This design was run with a modified .lib file in place of the original IHP SG13G2 PDK's. Gate delays, capacitances and power were changed (see the excerpt below), so these are not the results of the original IHP SG13G2. The PDK's .lef, .gds and wire RC files are unchanged.

==> config.mk <==
export PLATFORM = ihp-sg13g2
export DESIGN_NAME = sub_serial
export DESIGN_NICKNAME = d
export VERILOG_FILES = /design/src/rtl/sub_pkg.sv /design/src/rtl/sub_serial_full_sub.sv /design/src/rtl/sub_serial.sv
export SDC_FILE = /design/constraint.sdc
export NUM_CORES = 1
export LEC_CHECK = 0
export BUFFER_PORTS_ARGS = -buffer_cell sg13g2_buf_2
export CELL_PAD_IN_SITES_DETAIL_PLACEMENT = 1
export CELL_PAD_IN_SITES_GLOBAL_PLACEMENT = 2
export CORE_ASPECT_RATIO = 0.75
export CORE_MARGIN = 22
export CORE_UTILIZATION = 39
export CTS_BUF_LIST = sg13g2_buf_8
export CTS_CLUSTER_DIAMETER = 150
export DETAILED_ROUTE_END_ITERATION = 10
export LIB_FILES = /design/modified/sg13g2_stdcell_typ_1p20V_25C.lib
export PLACE_DENSITY_LB_ADDON = 0.25
export RECOVER_POWER = 25
export SLEW_MARGIN = 20
export SYNTH_ARGS = -nofsm -noshare
export SYNTH_HDL_FRONTEND = slang
export SYNTH_SLANG_ARGS = --single-unit
==> constraint.sdc <==
create_clock -name clk -period 1.76 [get_ports clk]
set_clock_uncertainty 0.15 [all_clocks]
set_input_delay 0.352 -clock clk [delete_from_list [all_inputs] [get_ports clk]]
set_output_delay 0.352 -clock clk [all_outputs]
set_load 0.01 [all_outputs]
==> src/rtl/sub_pkg.sv <==
// Shared types and constants for the bit-serial subtractor.
// Saturating mode is selected at build time with the SUB_SAT_EN macro.
package sub_pkg;
  localparam int unsigned SUB_WIDTH_DEF = 8;
  localparam int unsigned SUB_CNT_W     = $clog2(SUB_WIDTH_DEF);

  typedef enum logic [1:0] {
    IDLE,
    RUN,
    DONE
  } sub_state_e;
endpackage

==> src/rtl/sub_serial_full_sub.sv <==
// Combinational 1-bit full subtractor: d = a - b - bin, with borrow out.
module full_sub (
  input  logic a_i,
  input  logic b_i,
  input  logic bin_i,
  output logic d_o,
  output logic bout_o
);
  always_comb begin
    d_o    = a_i ^ b_i ^ bin_i;
    bout_o = (~a_i & b_i) | (~(a_i ^ b_i) & bin_i);
  end
endmodule

==> src/rtl/sub_serial.sv <==
// Bit-serial subtractor D = A - B, one bit per cycle, valid/ready on both sides.
// Define SUB_SAT_EN to clamp a borrowing result to {1, 0...0}.
module sub_serial
  import sub_pkg::*;
#(
  parameter int unsigned WIDTH = SUB_WIDTH_DEF
) (
  input  logic             clk,
  input  logic             rst_n,
  input  logic             in_valid,
  output logic             in_ready,
  input  logic [WIDTH-1:0] A,
  input  logic [WIDTH-1:0] B,
  output logic             out_valid,
  input  logic             out_ready,
  output logic [WIDTH:0]   D
);
  localparam int unsigned CW = $clog2(WIDTH);

  sub_state_e       state_q, state_d;
  logic [WIDTH-1:0] a_q, a_d, b_q, b_d, diff_q, diff_d;
  logic [WIDTH:0]   dout_q, dout_d;
  logic [CW-1:0]    cnt_q, cnt_d;
  logic             bor_q, bor_d;
  logic             dbit, bout, last_bit;

  full_sub u_fs (
    .a_i   (a_q[0]),
    .b_i   (b_q[0]),
    .bin_i (bor_q),
    .d_o   (dbit),
    .bout_o(bout)
  );

  assign last_bit = (cnt_q == CW'(WIDTH - 1));

  always_ff @(posedge clk or negedge rst_n) begin
    if (!rst_n) state_q <= IDLE;
    else        state_q <= state_d;
  end

  always_comb begin
    state_d   = state_q;
    a_d       = a_q;
    b_d       = b_q;
    diff_d    = diff_q;
    dout_d    = dout_q;
    cnt_d     = cnt_q;
    bor_d     = bor_q;
    in_ready  = 1'b0;
    out_valid = 1'b0;
    case (state_q)
      IDLE: begin
        in_ready = 1'b1;
        if (in_valid) begin
          a_d     = A;
          b_d     = B;
          bor_d   = 1'b0;
          cnt_d   = '0;
          state_d = RUN;
        end
      end
      RUN: begin
        a_d    = a_q >> 1;
        b_d    = b_q >> 1;
        bor_d  = bout;
        // Difference bits enter at the MSB so bit 0 lands in place after WIDTH shifts.
        diff_d = WIDTH'({dbit, diff_q} >> 1);
        cnt_d  = cnt_q + CW'(1);
        if (last_bit) begin
`ifdef SUB_SAT_EN
          dout_d = bout ? {1'b1, WIDTH'(0)} : {bout, diff_d};
`else
          dout_d = {bout, diff_d};
`endif
          state_d = DONE;
        end
      end
      DONE: begin
        out_valid = 1'b1;
        if (out_ready) state_d = IDLE;
      end
      default: state_d = IDLE;
    endcase
  end

  always_ff @(posedge clk or negedge rst_n) begin
    if (!rst_n) begin
      a_q    <= '0;
      b_q    <= '0;
      diff_q <= '0;
      dout_q <= '0;
      cnt_q  <= '0;
      bor_q  <= 1'b0;
    end else begin
      a_q    <= a_d;
      b_q    <= b_d;
      diff_q <= diff_d;
      dout_q <= dout_d;
      cnt_q  <= cnt_d;
      bor_q  <= bor_d;
    end
  end

  assign D = dout_q;
endmodule
==> ihp-sg13g2_excerpts/config.mk <==
# From ihp-sg13g2/config.mk (excerpt)
# The design's config.mk overrides what is set with ?=.
export DONT_USE_CELLS += \
sg13g2_lgcp_1 \
sg13g2_sighold \
sg13g2_slgcp_1 \
sg13g2_dfrbp_2
export IO_PLACER_V ?= Metal2
export IO_PLACER_H ?= Metal3
export MIN_ROUTING_LAYER    ?= Metal2
export MAX_ROUTING_LAYER    ?= Metal5
==> ihp-sg13g2_excerpts/tech.lef <==
# From ihp-sg13g2/lef/sg13g2_tech.lef (excerpt)
LAYER Metal1
  TYPE ROUTING ;
  DIRECTION HORIZONTAL ;
  PITCH 0.42 ;
  WIDTH 0.16 ;
END Metal1
LAYER Metal2
  TYPE ROUTING ;
  DIRECTION VERTICAL ;
  PITCH 0.48 ;
  WIDTH 0.20 ;
END Metal2
LAYER Metal3
  TYPE ROUTING ;
  DIRECTION HORIZONTAL ;
  PITCH 0.42 ;
  WIDTH 0.20 ;
END Metal3
LAYER Metal4
  TYPE ROUTING ;
  DIRECTION VERTICAL ;
  PITCH 0.48 ;
  WIDTH 0.20 ;
END Metal4
LAYER Metal5
  TYPE ROUTING ;
  DIRECTION HORIZONTAL ;
  PITCH 0.42 ;
  WIDTH 0.20 ;
END Metal5
# From ihp-sg13g2/lef/sg13g2_stdcell.lef (excerpt)
SITE CoreSite
  CLASS CORE ;
  SIZE 0.48 BY 3.78 ;
END CoreSite
==> ihp-sg13g2_excerpts/setRC.tcl <==
# From ihp-sg13g2/setRC.tcl (excerpt)
# kohm/um and pF/um, for estimates until the routed wires are extracted.
set_layer_rc -layer Metal2 -resistance 2.53519E-03 -capacitance 1.69121E-04
set_layer_rc -layer Metal3 -resistance 1.54329E-03 -capacitance 1.82832E-04
set_layer_rc -layer Metal4 -resistance 6.31424E-04 -capacitance 1.66454E-04
set_layer_rc -layer Metal5 -resistance 6.84051E-04 -capacitance 8.57431E-05
set_wire_rc -signal -resistance 2.07259E-03 -capacitance 1.73072E-04
set_wire_rc -clock -resistance 2.48603E-03 -capacitance 1.44812E-04
==> ihp-sg13g2_excerpts/modified/cells.lib <==
/* modified .lib: these are not the original PDK's values */
/* An excerpt, not the whole library; the values are the modified ones that the flow read. Cells:
   for some kinds of gate, the type with the most instances after synthesis (run 1). It also covers
   part of the worst setup path after layout (run 1). Some of that path's arcs have their delay
   table, with only the index points near the path's slews and loads. Further tables are examples,
   with their first few index points only. Everything else is left out. */
/* /design/modified/sg13g2_stdcell_typ_1p20V_25C.lib (modified) */
library (sg13g2_stdcell_typ_1p20V_25C) {
  delay_model : table_lookup;
  capacitive_load_unit (1,pf);
  leakage_power_unit : "1pW";
  time_unit : "1ns";
  voltage_unit : "1V";
  nom_voltage : 1.2;
  power_lut_template (POWER_7x7ds1) {
    variable_1 : input_transition_time;
    variable_2 : total_output_net_capacitance;
  }
  lu_table_template (TIMING_DELAY_7x7ds1) {
    variable_1 : input_net_transition;
    variable_2 : total_output_net_capacitance;
  }
  power_lut_template (passive_POWER_7x1ds1) {
    variable_1 : input_transition_time;
  }
  cell (sg13g2_a21o_1) {
    area : 12.7008;
    cell_leakage_power : 137.718;
    pin (X) {
      direction : "output";
      function : "((A1*A2)+B1)";
      timing () {
        related_pin : "A1";
        timing_sense : positive_unate;
        timing_type : combinational;
        cell_rise (TIMING_DELAY_7x7ds1) {
          index_1 ("0.0186, 0.0966");
          index_2 ("0.001, 0.0234, 0.039");
          values ( \
            "0.127615, 0.239307, 0.308847", \
            "0.184296, 0.296185, 0.365693" \
          );
        }
      }
    }
    pin (A1) {
      direction : "input";
      capacitance : 0.00176643;
    }
    pin (A2) {
      direction : "input";
      capacitance : 0.00182477;
    }
    pin (B1) {
      direction : "input";
      capacitance : 0.00171056;
    }
  }
  cell (sg13g2_and3_1) {
    area : 12.7008;
    cell_leakage_power : 129.063;
    pin (X) {
      direction : "output";
      function : "(A*B*C)";
      timing () {
        related_pin : "A";
        timing_sense : positive_unate;
        timing_type : combinational;
        cell_rise (TIMING_DELAY_7x7ds1) {
          index_1 ("0.0186, 0.0966");
          index_2 ("0.001, 0.0234");
          values ( \
            "0.106981, 0.196955", \
            "0.144823, 0.235403" \
          );
        }
      }
    }
    pin (A) {
      direction : "input";
      capacitance : 0.00248501;
    }
    pin (B) {
      direction : "input";
      capacitance : 0.00246412;
    }
    pin (C) {
      direction : "input";
      capacitance : 0.00247203;
    }
  }
  cell (sg13g2_buf_1) {
    area : 7.2576;
    pin (X) {
      direction : "output";
      function : "A";
      timing () {
        related_pin : "A";
        timing_sense : positive_unate;
        timing_type : combinational;
        cell_rise (TIMING_DELAY_7x7ds1) {
          index_1 ("0.0186, 0.0966");
          index_2 ("0.001, 0.0234");
          values ( \
            "0.0820065, 0.19027", \
            "0.136908, 0.246226" \
          );
        }
      }
    }
    pin (A) {
      direction : "input";
      capacitance : 0.00165227;
    }
  }
  cell (sg13g2_buf_2) {
    area : 9.072;
    pin (X) {
      direction : "output";
      function : "A";
      timing () {
        related_pin : "A";
        timing_sense : positive_unate;
        timing_type : combinational;
        cell_rise (TIMING_DELAY_7x7ds1) {
          index_1 ("0.0966, 0.174");
          index_2 ("0.001, 0.0468");
          values ( \
            "0.154289, 0.271793", \
            "0.194259, 0.314208" \
          );
        }
      }
    }
    pin (A) {
      direction : "input";
      capacitance : 0.00191206;
    }
  }
  cell (sg13g2_buf_8) {
    area : 23.5872;
    cell_leakage_power : 658.056;
    pin (X) {
      direction : "output";
      function : "A";
    }
    pin (A) {
      direction : "input";
      capacitance : 0.00625302;
    }
  }
  cell (sg13g2_dfrbpq_1) {
    area : 48.9888;
    cell_leakage_power : 786.195;
    pin (Q) {
      direction : "output";
      function : "IQ";
      timing () {
        related_pin : "CLK";
        timing_sense : non_unate;
        timing_type : rising_edge;
        cell_rise (TIMING_DELAY_7x7ds1) {
          index_1 ("0.0186, 0.0966");
          index_2 ("0.001, 0.0234");
          values ( \
            "0.206332, 0.292454", \
            "0.255926, 0.342807" \
          );
        }
      }
    }
    pin (CLK) {
      direction : "input";
      capacitance : 0.00246502;
      internal_power () {
        rise_power (passive_POWER_7x1ds1) {
          index_1 ("0.0186, 0.0966, 0.174");
          values ( \
            "0.0149132, 0.0143917, 0.0144273" \
          );
        }
      }
    }
    pin (D) {
      direction : "input";
      capacitance : 0.00126346;
    }
    pin (RESET_B) {
      direction : "input";
      capacitance : 0.00452713;
    }
    ff (IQ,IQN) {
      clear : "RESET_B'";
      clocked_on : "CLK";
      next_state : "D";
    }
  }
  cell (sg13g2_inv_1) {
    area : 5.4432;
    cell_leakage_power : 94.5048;
    pin (Y) {
      direction : "output";
      function : "!(A)";
      timing () {
        related_pin : "A";
        timing_sense : negative_unate;
        timing_type : combinational;
        cell_rise (TIMING_DELAY_7x7ds1) {
          index_1 ("0.0186, 0.0966, 0.174");
          index_2 ("0.001, 0.0234");
          values ( \
            "0.0363995, 0.150268", \
            "0.0705051, 0.225461", \
            "0.087543, 0.285023" \
          );
        }
      }
    }
    pin (A) {
      direction : "input";
      capacitance : 0.00255203;
    }
  }
  cell (sg13g2_mux2_1) {
    area : 18.144;
    cell_leakage_power : 349.801;
    pin (X) {
      direction : "output";
      function : "(!S*A0)+(S*A1)";
      timing () {
        related_pin : "A0";
        timing_sense : positive_unate;
        timing_type : combinational;
        cell_rise (TIMING_DELAY_7x7ds1) {
          index_1 ("0.0186, 0.0966, 0.174");
          index_2 ("0.001, 0.0234");
          values ( \
            "0.0863164, 0.163473", \
            "0.125117, 0.202637", \
            "0.151521, 0.230016" \
          );
        }
      }
      internal_power () {
        related_pin : "S";
        rise_power (POWER_7x7ds1) {
          index_1 ("0.0186, 0.0966");
          index_2 ("0.001, 0.0234");
          values ( \
            "0.0137967, 0.0143752", \
            "0.0136579, 0.014207" \
          );
        }
      }
    }
    pin (A0) {
      direction : "input";
      capacitance : 0.00230786;
    }
    pin (A1) {
      direction : "input";
      capacitance : 0.00239423;
    }
    pin (S) {
      direction : "input";
      capacitance : 0.00419176;
    }
  }
  cell (sg13g2_nand2b_1) {
    area : 9.072;
    cell_leakage_power : 115.756;
    pin (Y) {
      direction : "output";
      function : "!(!A_N*B)";
      timing () {
        related_pin : "A_N";
        timing_sense : positive_unate;
        timing_type : combinational;
        cell_rise (TIMING_DELAY_7x7ds1) {
          index_1 ("0.0186, 0.0966, 0.174");
          index_2 ("0.001, 0.0234, 0.039");
          values ( \
            "0.087511, 0.197506, 0.270621", \
            "0.143541, 0.254495, 0.327924", \
            "0.178878, 0.290847, 0.36416" \
          );
        }
      }
    }
    pin (A_N) {
      direction : "input";
      capacitance : 0.00204038;
    }
    pin (B) {
      direction : "input";
      capacitance : 0.00275309;
    }
  }
  cell (sg13g2_nor2b_1) {
    area : 9.072;
    cell_leakage_power : 165.428;
    pin (Y) {
      direction : "output";
      function : "!(A+!B_N)";
      timing () {
        related_pin : "B_N";
        timing_sense : positive_unate;
        timing_type : combinational;
        cell_rise (TIMING_DELAY_7x7ds1) {
          index_1 ("0.0966, 0.174, 0.3294");
          index_2 ("0.001, 0.0234");
          values ( \
            "0.120189, 0.270163", \
            "0.144767, 0.294948", \
            "0.179732, 0.33082" \
          );
        }
      }
    }
    pin (A) {
      direction : "input";
      capacitance : 0.00280654;
    }
    pin (B_N) {
      direction : "input";
      capacitance : 0.00217529;
    }
  }
  cell (sg13g2_o21ai_1) {
    area : 9.072;
    cell_leakage_power : 168.431;
    pin (Y) {
      direction : "output";
      function : "!((A1+A2)*B1)";
      timing () {
        related_pin : "A1";
        timing_sense : negative_unate;
        timing_type : combinational;
        cell_rise (TIMING_DELAY_7x7ds1) {
          index_1 ("0.0186, 0.0966, 0.174");
          index_2 ("0.001, 0.0234, 0.039");
          values ( \
            "0.10962, 0.366748, 0.542814", \
            "0.156371, 0.419892, 0.596422", \
            "0.18677, 0.465375, 0.64255" \
          );
        }
      }
      internal_power () {
        related_pin : "B1";
        rise_power (POWER_7x7ds1) {
          index_1 ("0.0186, 0.0966, 0.174");
          index_2 ("0.001, 0.0234, 0.039");
          values ( \
            "0.00212315, 0.002767, 0.00275744", \
            "0.00193088, 0.00247109, 0.00251995", \
            "0.00211677, 0.00228974, 0.00246069" \
          );
        }
      }
    }
    pin (A1) {
      direction : "input";
      capacitance : 0.00252866;
    }
    pin (A2) {
      direction : "input";
      capacitance : 0.00250545;
    }
    pin (B1) {
      direction : "input";
      capacitance : 0.00240722;
    }
  }
  cell (sg13g2_or2_1) {
    area : 9.072;
    cell_leakage_power : 142.47;
    pin (X) {
      direction : "output";
      function : "(A+B)";
      timing () {
        related_pin : "A";
        timing_sense : positive_unate;
        timing_type : combinational;
        cell_rise (TIMING_DELAY_7x7ds1) {
          index_1 ("0.0186, 0.0966");
          index_2 ("0.001, 0.0234, 0.039");
          values ( \
            "0.0783497, 0.170054, 0.230426", \
            "0.130007, 0.222439, 0.282884" \
          );
        }
      }
    }
    pin (A) {
      direction : "input";
      capacitance : 0.00165406;
    }
    pin (B) {
      direction : "input";
      capacitance : 0.00153907;
    }
  }
  cell (sg13g2_xnor2_1) {
    area : 14.5152;
    cell_leakage_power : 342.79;
    pin (Y) {
      direction : "output";
      function : "!(A^B)";
      timing () {
        related_pin : "A";
        timing_sense : non_unate;
        timing_type : combinational;
        cell_rise (TIMING_DELAY_7x7ds1) {
          index_1 ("0.0186, 0.0966, 0.174");
          index_2 ("0.001, 0.0234");
          values ( \
            "0.0805062, 0.275894", \
            "0.121268, 0.323503", \
            "0.14659, 0.364623" \
          );
        }
      }
    }
    pin (A) {
      direction : "input";
      capacitance : 0.00545314;
    }
    pin (B) {
      direction : "input";
      capacitance : 0.00493566;
    }
  }
}
(results with the modified .lib)
After elaboration in Yosys (flattened, before gate mapping)
Index checks and enable logic that the tools add are counted.
{"block": "classes", "addsub": 1, "n_mul": 0, "div": 0, "magnitude_cmp": 0, "eq_ne": 6, "shift": 0, "muxes": 14, "n_bitwise": 7, "n_reduce_logical": 5}
{"operator": "one-hot mux 8 bit (2 select lines)", "count": 2}
{"operator": "two-way mux 8 bit", "count": 2}
{"operator": "two-way mux 2 bit", "count": 3}
{"operator": "!= test 2 bit, second input constant", "count": 3}
{"operator": "one-hot mux 2 bit (3 select lines)", "count": 1}
{"operator": "one-hot mux 3 bit (2 select lines)", "count": 1}
{"operator": "AND reduction 2 bit", "count": 2}
{"operator": "adder 3 x 1 -> 3 bit, second input constant", "count": 1}
{"operator": "== test 3 bit, second input constant", "count": 1}
{"operator": "two-way mux 1 bit", "count": 3}
{"operator": "two-way mux 3 bit", "count": 1}
{"operator": "AND reduction 3 bit", "count": 1}
{"operator": "bitwise AND 1 bit", "count": 2}
{"operator": "== test 2 x 1 -> 1 bit, second input constant", "count": 1}
{"operator": "== test 2 bit, second input constant", "count": 1}
{"operator": "zero test 2 bit", "count": 1}
{"operator": "inverter 1 bit", "count": 2}
{"operator": "one-hot mux 1 bit (2 select lines)", "count": 1}
{"operator": "nonzero test 2 bit", "count": 1}
{"operator": "bitwise XOR 1 bit", "count": 2}
{"operator": "OR 1 bit", "count": 1}
{"block": "totals", "register_bits": 39, "latchBits": 0, "ram_bits": 0, "rom_bits": 0, "in_bits": 20, "n_memories": 0}

Logic depth before layout (Yosys ltp)
Gate-level depths: netlist (run 1).
{"block": "logic_depth", "depth_word": 5, "mapped_depth": 6}

By module
A second synthesis (run 1) with hierarchy kept.
{"block": "unflattened", "hier_cells": 127, "hier_area_um2": 3200.6}
{"mod": "sub_serial", "instances": 1, "cells_each": 122, "area_per_inst_um2": 3147.9, "seq_area_each_um2": 1861.6}
{"mod": "full_sub", "instances": 1, "cells_each": 5, "area_per_inst_um2": 52.6, "seq_area_each_um2": 0.0}

Worst setup path after synthesis (run 1)
No wires, ideal clock.
{"block": "synth_timing", "path_type": "reg2reg", "from": "register state_q[0]", "to": "register dout_q[7], in the netlist D[7]", "setup_time_ps": 163, "arrival_time_ps": 1094, "required_ps": 1447, "slack_ps": 353, "path_stages_with_launch": 6, "n_path_buf": 2, "synth_period_minus_slack_ps": 1407, "path_cell_list": "dfrbpq_1 buf_8 nand2b_2 buf_4 nor3_2 mux2_1"}
{"block": "synth_between", "elab_chain_cells": 2}
{"element": "from (decl)", "line_no": "sub_serial.sv:20", "rtl": "sub_state_e state_q, state_d;"}
{"element": "from (signal assigned)", "line_no": "sub_serial.sv:39", "rtl": "else state_q <= state_d;"}
{"element": "== test 2 x 1 -> 1 bit", "line_no": "sub_serial.sv:52", "rtl": "case (state_q)"}
{"element": "AND reduction 2 bit (no source line)"}
{"element": "to (signal assigned)", "line_no": "sub_serial.sv:99", "rtl": "dout_q <= dout_d;"}
{"element": "to (decl)", "line_no": "sub_serial.sv:22", "rtl": "logic [WIDTH:0] dout_q, dout_d;"}
No other way between the ends.
A chain may end at the register's enable or synchronous reset.

Worst setup path in the final report (run 1)
{"block": "layout_timing", "from": "register state_q[1]", "to": "output port out_valid"}
{"block": "layout_between", "elab_chain_cells": 2}
{"element": "== test 2 bit", "line_no": "sub_serial.sv:52"}
{"element": "two-way mux 1 bit", "line_no": "sub_serial.sv:52"}
{"element": "to (decl)", "line_no": "sub_serial.sv:14", "rtl": "output logic out_valid,"}
No other way between the ends.

Use of the excerpt's cells after synthesis (run 1)
{"cell_type": "mux2_1", "count": 46, "area_um2": 834.6}
{"cell_type": "dfrbpq_1", "count": 38, "area_um2": 1861.6}
{"cell_type": "o21ai_1", "count": 9, "area_um2": 81.6}
{"cell_type": "buf_8", "count": 3, "area_um2": 70.8}
{"cell_type": "nand2b_1", "count": 3, "area_um2": 27.2}
{"cell_type": "nor2b_1", "count": 3, "area_um2": 27.2}
{"cell_type": "inv_1", "count": 3, "area_um2": 16.3}
{"cell_type": "xnor2_1", "count": 2, "area_um2": 29.0}
{"cell_type": "a21o_1", "count": 2, "area_um2": 25.4}
{"cell_type": "or2_1", "count": 2, "area_um2": 18.1}
{"cell_type": "and3_1", "count": 1, "area_um2": 12.7}
{"cell_type": "buf_1", "count": 1, "area_um2": 7.3}
{"cell_type": "other types (8)", "count": 14, "area_um2": 148.7}
{"cell_type": "total", "count": 127, "area_um2": 3160.6}

Worst setup path after layout (run 1), arc by arc
With extracted wires. A load is pins plus wire; the timer also models wire resistance, so a delay can differ from the table's value at that load.
{"block": "layout_path_start", "path_type": "reg2out", "launch_clk_at_ns": 0.2792}
{"cell_type": "dfrbpq_1", "pins": "CLK to Q", "edges": "rise to rise", "input_wire_delay_ns": 0.0000, "input_slew_ns": 0.0455, "load_cap_pF": 0.0115, "cell_delay_ns": 0.2638, "t_out_ns": 0.5430}
{"cell_type": "buf_1", "pins": "A to X", "edges": "rise to rise", "input_wire_delay_ns": 0.0001, "input_slew_ns": 0.0736, "load_cap_pF": 0.0183, "cell_delay_ns": 0.2047, "t_out_ns": 0.7478}
{"cell_type": "nor2b_1", "pins": "B_N to Y", "edges": "rise to rise", "input_wire_delay_ns": 0.0002, "input_slew_ns": 0.1364, "load_cap_pF": 0.0068, "cell_delay_ns": 0.1719, "t_out_ns": 0.9200}
{"cell_type": "buf_2", "pins": "A to X", "edges": "rise to rise", "input_wire_delay_ns": 0.0001, "input_slew_ns": 0.1036, "load_cap_pF": 0.0131, "cell_delay_ns": 0.1889, "t_out_ns": 1.1090}
{"block": "layout_capture", "arrival_time_ns": 1.1092, "required_ns": 1.2580, "slack_ns": 0.1488}

(results with the modified .lib)
==> results of run 1 <==
## layout make-up
cell class                 instances  area, um^2  area share [%]
timing repair buffer              47         397            10.9
multi-input combinational         79        1160            31.7
inverter                           3        16.3           0.446
clock inverter                     2        10.9           0.297
clock buffer                       9         212            5.80
sequential                        38        1860            50.9
## layer usage
metal | part of all wire, % | global-route usage, %
Metal5 | 0 | 0
Metal3 | 47 | 7.55
Metal2 | 53 | 10.4
Metal4 | 0.097 | 0
## where the power goes
group          internal (mW)  switching (mW)
clock network          0.622           0.202
logic                  0.933           0.321
registers               2.34           0.153
## flip-flops by register name, indices dropped and copies added, names as in the netlist
name	flops
state_q	2
a_q	8
b_q	8
diff_q	7
cnt_q	3
bor_q	1
D	9
## cell usage after synthesis
cell / instances / area (um^2)
and3_1: 1 / 12.7
nor2_1: 3 / 21.8
nand2b_1: 3 / 27.2
nand2_1: 3 / 21.8
a22oi_1: 1 / 10.8
nand4_1: 1 / 10.9
buf_1: 1 / 7.26
nor2b_1: 3 / 27.2
dfrbpq_1: 38 / 1860
buf_4: 3 / 43.5
buf_8: 3 / 70.8
a21o_1: 2 / 25.4
mux2_1: 46 / 835
o21ai_1: 9 / 81.6
inv_1: 3 / 16.3
nor3_2: 1 / 16.3
nand2b_2: 1 / 14.5
xnor2_1: 2 / 29.0
a21oi_1: 1 / 9.07
or2_1: 2 / 18.1
## cell families after synthesis
kind of cell | Yosys count | share of synthesized area, %
multiplexers | 46 | 26.4
flip-flops | 38 | 58.9
AND/OR/NAND/NOR | 18 | 5.40
AO/OA/AOI/OAI | 13 | 4.02
buffers and inverters | 10 | 4.36
XOR/XNOR | 2 | 0.918
## cells in the final DEF, fill, tap and decap left out
| cell | instances |
|---|---|
| o21ai_1 | 9 |
| nor2_1 | 3 |
| nand2b_1 | 3 |
| nand2b_2 | 1 |
| a22oi_1 | 1 |
| xnor2_1 | 2 |
| nor2b_1 | 3 |
| nor3_2 | 1 |
| or2_1 | 2 |
| buf_8 | 9 |
| dfrbpq_1 | 38 |
| inv_1 | 5 |
| nand4_1 | 1 |
| buf_2 | 31 |
| a21o_1 | 2 |
| buf_1 | 16 |
| a21oi_1 | 1 |
| mux2_1 | 46 |
| nand2_1 | 3 |
| and3_1 | 1 |
## per-stage QoR
| stage | utilization (%) | cells | hold slack (ns) | setup slack [ns] | instance area (um^2) |
|---|---|---|---|---|---|
| 2_1_floorplan | - | 127 | 0.223 | 0.353 | 3160 |
| 3_3_place_gp | 43.9 | 167 | 0.234 | 0.173 | 3440 |
| 3_5_place_dp | 43.9 | 167 | 0.238 | 0.168 | 3440 |
| 4_1_cts | 46.7 | 178 | 0.240 | 0.136 | 3660 |
| 5_1_grt | 46.7 | 178 | 0.250 | 0.0448 | 3660 |
| 6_report | 46.7 | 178 | 0.249 | 0.149 | 3660 |
## path summary, 6_finish.rpt
| path | from | to | cells after the start | slack [ns] |
|---|---|---|---|---|
| setup / recovery | state_q[1]$_DFFE_PN0P_ | out_valid | 3 | 0.15 |
| hold / removal | D[8]$_DFFE_PN0P_ | D[8]$_DFFE_PN0P_ | 1 | 0.25 |
| setup reg to reg | state_q[1]$_DFFE_PN0P_ | b_q[4]$_DFFE_PN0P_ | 4 | 0.23 |
| hold reg to reg | D[8]$_DFFE_PN0P_ | D[8]$_DFFE_PN0P_ | 1 | 0.25 |
| max in group asynchronous | rst_n | state_q[0]$_DFFE_PN0P_ | 2 | 0.62 |
| min in group asynchronous | rst_n | b_q[6]$_DFFE_PN0P_ | 1 | 0.35 |
## worst max-delay path, cell delays in order (launching register included)
cell      delay (ns)
dfrbpq_1        0.26
buf_1           0.20
nor2b_1         0.17
buf_2           0.19
==> run_results.csv, run 1 <==
group,metric,value,unit
synthesis,synth_cell_types,20,
floorplan,num_io_pins,31,
layout,final_net_count,198,
timing,rsz0062_at_grt,"false",
critical_path,crit_path_max_fanout,5,
global_route,grt_pass1_wl,8.49,mm
drt,vias,1072,
timing,max_freq,621,MHz
clocking,clockBufferDepth,2,
timing,setup_tns,0,ns
critical_path,critPathLaunchType,"flip-flop",
floorplan,taps,0,
clocking,clock_latency,0.28,ns
drt,drtIter0Drc,61,
synthesis,syn_inst,127,
critical_path,worstSetupPathType,"reg -> out",
critical_path,end_kind,"output pin",
clocking,cts_root_buf,"buf_8",
timing,finalSetupViolCount,0,
job,maxCapViolCount,0,
critical_path,cp_data_required_time,1.26,ns
synthesis,seq_area_frac_synth,58.9,%
synthesis,yosys_warnings,1,
layout,layout-drive-gt1-share,23.6,%
pwr,power_density,1250,nW/um^2
timing,fin_crit_sh,91.5,%
timing,drv_fanout,0,
critical_path,crit_arrival,1.11,ns
timing,maxSlewHeadroom,86.3,%
drt,wl_metal4,5,um
global_route,grt_pass1_vias,1301,
global_route,grt-ovfl-total,0,
clocking,cts_hold_buf,0,
floorplan,start_util,40.3,%
outcome,status,"finished clean",
floorplan,rows,20,
clocking,cts_tree,"built",
drt,dr.pass1.iters,4,
floorplan,fp.coreArea,7840,um^2
layout,diodes,0,
placed_design,io_buffers,30,
floorplan,die_h,122,um
timing,worst_pin_slew,0.342,ns
floorplan,dieWidth,148,um
clocking,cts.reportedPaths.clkPinSlew,0.05,ns
global_route,grt_start_max_net_pins,9,
pwr,max-vdd-ir-drop,5610,uV
timing,period_needed,1.61,ns
pwr,p_total,4.58,mW
synthesis,avgSynthCellArea,24.9,um^2
drt,wl_metal3,2.45,mm
clocking,postCtsSetupRepairBufs,0,
layout,area_growth,15.8,%
drt,post_drt_wl_per_cell,29.1,um
clocking,cts_sinks,38,
placed_design,gp_congestion,0.511,
floorplan,dieArea,18000,um^2
timing,timing.final.max_slew_violations,0,
pwr,power.leakage,281,nW
drt,routed_wl,5.17,mm
clocking,cts_inserted_buffers,9,
global_route,antenna_found_initial,0,
hold_path,hold_path.class,"reg -> reg",
global_route,grt_use_total,4.39,%
synthesis,synth_area,3160,um^2
drt,drtAntennaViolNets,0,
drt,wl_metal2,2.72,mm
drt,viasPerCell,6.02,
timing,hold_viol_final,0,
drt,drc,0,
clocking,post_cts_resized,0,
synthesis,syn_nets,147,
synthesis,ys_ff_latch,38,
layout,fill_cells,489,
placed_design,dp_hpwl,4.07,mm
clocking,ctsHtreeMaxLevel,3,
Power figures use the tool's default switching activity.
==> run 2: changes to the inputs <==
--- a/config.mk
+++ b/config.mk
@@ -8,7 +8,6 @@
 export BUFFER_PORTS_ARGS = -buffer_cell sg13g2_buf_2
 export CELL_PAD_IN_SITES_DETAIL_PLACEMENT = 1
 export CELL_PAD_IN_SITES_GLOBAL_PLACEMENT = 2
-export CORE_ASPECT_RATIO = 0.75
 export CORE_MARGIN = 22
 export CORE_UTILIZATION = 39
 export CTS_BUF_LIST = sg13g2_buf_8
(results with the modified .lib)
==> run 2 against run 1 <==
  * Final cell count up 0.56%
  * Sequential power is essentially flat
  * Non-clock buffer count is 1 higher
  * Total power increased by 0.24%
  * Global-route usage shrank 0.063 points
  * Setup slack got worse by 0.019 ns
  * Combinational power hardly changed
==> run_results.csv, run 2 (synthesis gave the netlist of run 1 again) <==
group,metric,value,unit
clocking,clock_latency,0.29,ns
layout,largest_reg_flops,9,
hold_path,min_from,"out_ready",
outcome,status,"finished clean",
floorplan,dieArea,18000,um^2
pwr,seq_power_share,54.5,%
placed_design,gp_congestion,0.499,
pwr,switching_share,14.5,%
drt,viasPerCell,5.86,
drt,dr.pass1.iters,4,
critical_path,reg2reg_to,"b_q[4]$_DFFE_PN0P_",
timing,setup_slack,0.129,ns
clocking,cts_root_buf,"buf_8",
layout,diodes,0,
layout,layout_commonest_cell,"mux2_1",
drt,drtAntennaViolNets,0,
timing,finalSetupViolCount,0,
critical_path,cp_data_required_time,1.74,ns
global_route,grt_use_total,4.33,%
timing,worst_pin_slew,0.352,ns
pwr,switchingPower,664,uW
layout,layout-drive-gt1-share,25.1,%
critical_path,critPathLaunchType,"flip-flop",
drt,drc,0,
timing,timing.final.max_slew_violations,0,
timing,max_freq,613,MHz
timing,hold_viol_final,0,
global_route,grt-ovfl-total,0,
placed_design,dp_hpwl,3.91,mm
drt,routed_wl,5.20,mm
floorplan,taps,0,
placed_design,io_buffers,30,
floorplan,die_h,134,um
critical_path,reg2reg_slack,0.13,ns
drt,wl_metal3,2.28,mm
floorplan,start_util,40.5,%
hold_path,hold_path.class,"in -> reg",
drt,vias,1049,
pwr,power_density,1250,nW/um^2
clocking,cts_sinks,38,
layout,layout_common_cells,"mux2_1 (46), dfrbpq_1 (38), buf_2 (33)",
layout,fin_util,47.1,%
placed_design,place_ws,0.0787,ns
job,maxCapViolCount,0,
pwr,max-vdd-ir-drop,5320,uV
pwr,p_comb_share,27.7,%
floorplan,rows,23,
clocking,ctsHtreeMaxLevel,3,
clocking,cts_tree,"built",
clocking,cts_inserted_buffers,9,
hold_path,hold_path_end,"state_q[1]$_DFFE_PN0P_",
drt,drtIter0Drc,46,
drt,wl_metal2,2.92,mm
timing,fin_crit_sh,92.6,%
pwr,clock_power_share,17.8,%
drt,wl_metal4,0,um
drt,post_drt_wl_per_cell,29.0,um
timing,maxSlewHeadroom,85.9,%
global_route,grt_start_max_net_pins,9,
global_route,grt_pass1_vias,1242,
critical_path,crit_path_max_fanout,6,
layout,final_net_count,199,
clocking,clockBufferDepth,2,
timing,rsz0062_at_grt,"false",
timing,period_needed,1.63,ns
pwr,p_total,4.59,mW
clocking,cts.reportedPaths.clkPinSlew,0.05,ns
layout,area_growth,16.4,%
critical_path,regToRegStartpoint,"state_q[1]$_DFFE_PN0P_",
timing,hold_slack,0.241,ns
critical_path,end_kind,"flip-flop",
global_route,grt_pass1_wl,8.15,mm
timing,drv_fanout,0,
floorplan,dieWidth,134,um
critical_path,r2r_cells,5,
critical_path,crit_arrival,1.61,ns
timing,setup_tns,0,ns
pwr,intPower,3.92,mW
global_route,antenna_found_initial,0,
pwr,power.leakage,275,nW
layout,fill_cells,495,
floorplan,num_io_pins,31,
floorplan,fp.coreArea,7800,um^2
critical_path,worstSetupPathType,"reg -> reg",
hold_path,hold_depth,3,
## run 2: changes by cell type in the layout (fill, tap and decap cells not counted), sizes merged
cell,delta
buf,+1
## run 2: area by class of cell
class                      instances  area [um^2]  area share [%]
inverter                           3         16.3           0.444
clock buffer                       9          212            5.77
clock inverter                     2         10.9           0.296
multi-input combinational         79         1160            31.6
timing repair buffer              48          415            11.3
sequential                        38         1860            50.6
## run 2: power groups by stage
stage	clock, mW	sequential, mW	combinational [mW]
after floorplan	0	2.49	1.08
after global placement	0	2.51	1.24
after detailed placement	0	2.53	1.26
after CTS	0.835	2.51	1.27
after global routing	0.863	2.54	1.35
final	0.819	2.50	1.27
## run 2: timing repair
action	in CTS	in global routing
gates resized for setup	0	3
setup buffers	0	2
hold buffers	0	0
setup endpoints to repair	0	12
## run 2: worst max path at each step
| stage | endpoint | startpoint | cells after the start | slack [ns] |
|---|---|---|---|---|
| 2_1_floorplan | D[7]$_DFFE_PN0P_ | state_q[0]$_DFFE_PN0P_ | 5 | 0.35 |
| 4_1_cts | D[5]$_DFFE_PN0P_ | state_q[0]$_DFFE_PN0P_ | 4 | 0.06 |
| 6_report | b_q[4]$_DFFE_PN0P_ | state_q[1]$_DFFE_PN0P_ | 5 | 0.13 |
| 5_1_grt | b_q[4]$_DFFE_PN0P_ | state_q[1]$_DFFE_PN0P_ | 5 | 0.02 |
| 3_5_place_dp | D[2]$_DFFE_PN0P_ | state_q[0]$_DFFE_PN0P_ | 4 | 0.08 |
| 3_3_place_gp | D[0]$_DFFE_PN0P_ | state_q[0]$_DFFE_PN0P_ | 4 | 0.11 |
## run 2: critical path: stages (launching register included)
cell	delay, ns
dfrbpq_1	0.30
nand2b_2	0.23
buf_2	0.19
buf_1	0.26
mux2_1	0.23
mux2_1	0.13
## run 2: per-stage QoR
stage	std cells	instance area (um^2)
final	179	3680
after floorplan	127	3160
after global routing	179	3680
after CTS	177	3650
after detailed placement	166	3430
after global placement	166	3430
## run 2: layer usage
metal   vias up  share of wire (%)  global-route usage [%]
Metal4        0                  0                       0
Metal3        0                 44                    7.16
Metal1      580                  -                       -
Metal5        -                  0                       0
Metal2      469                 56                    10.6
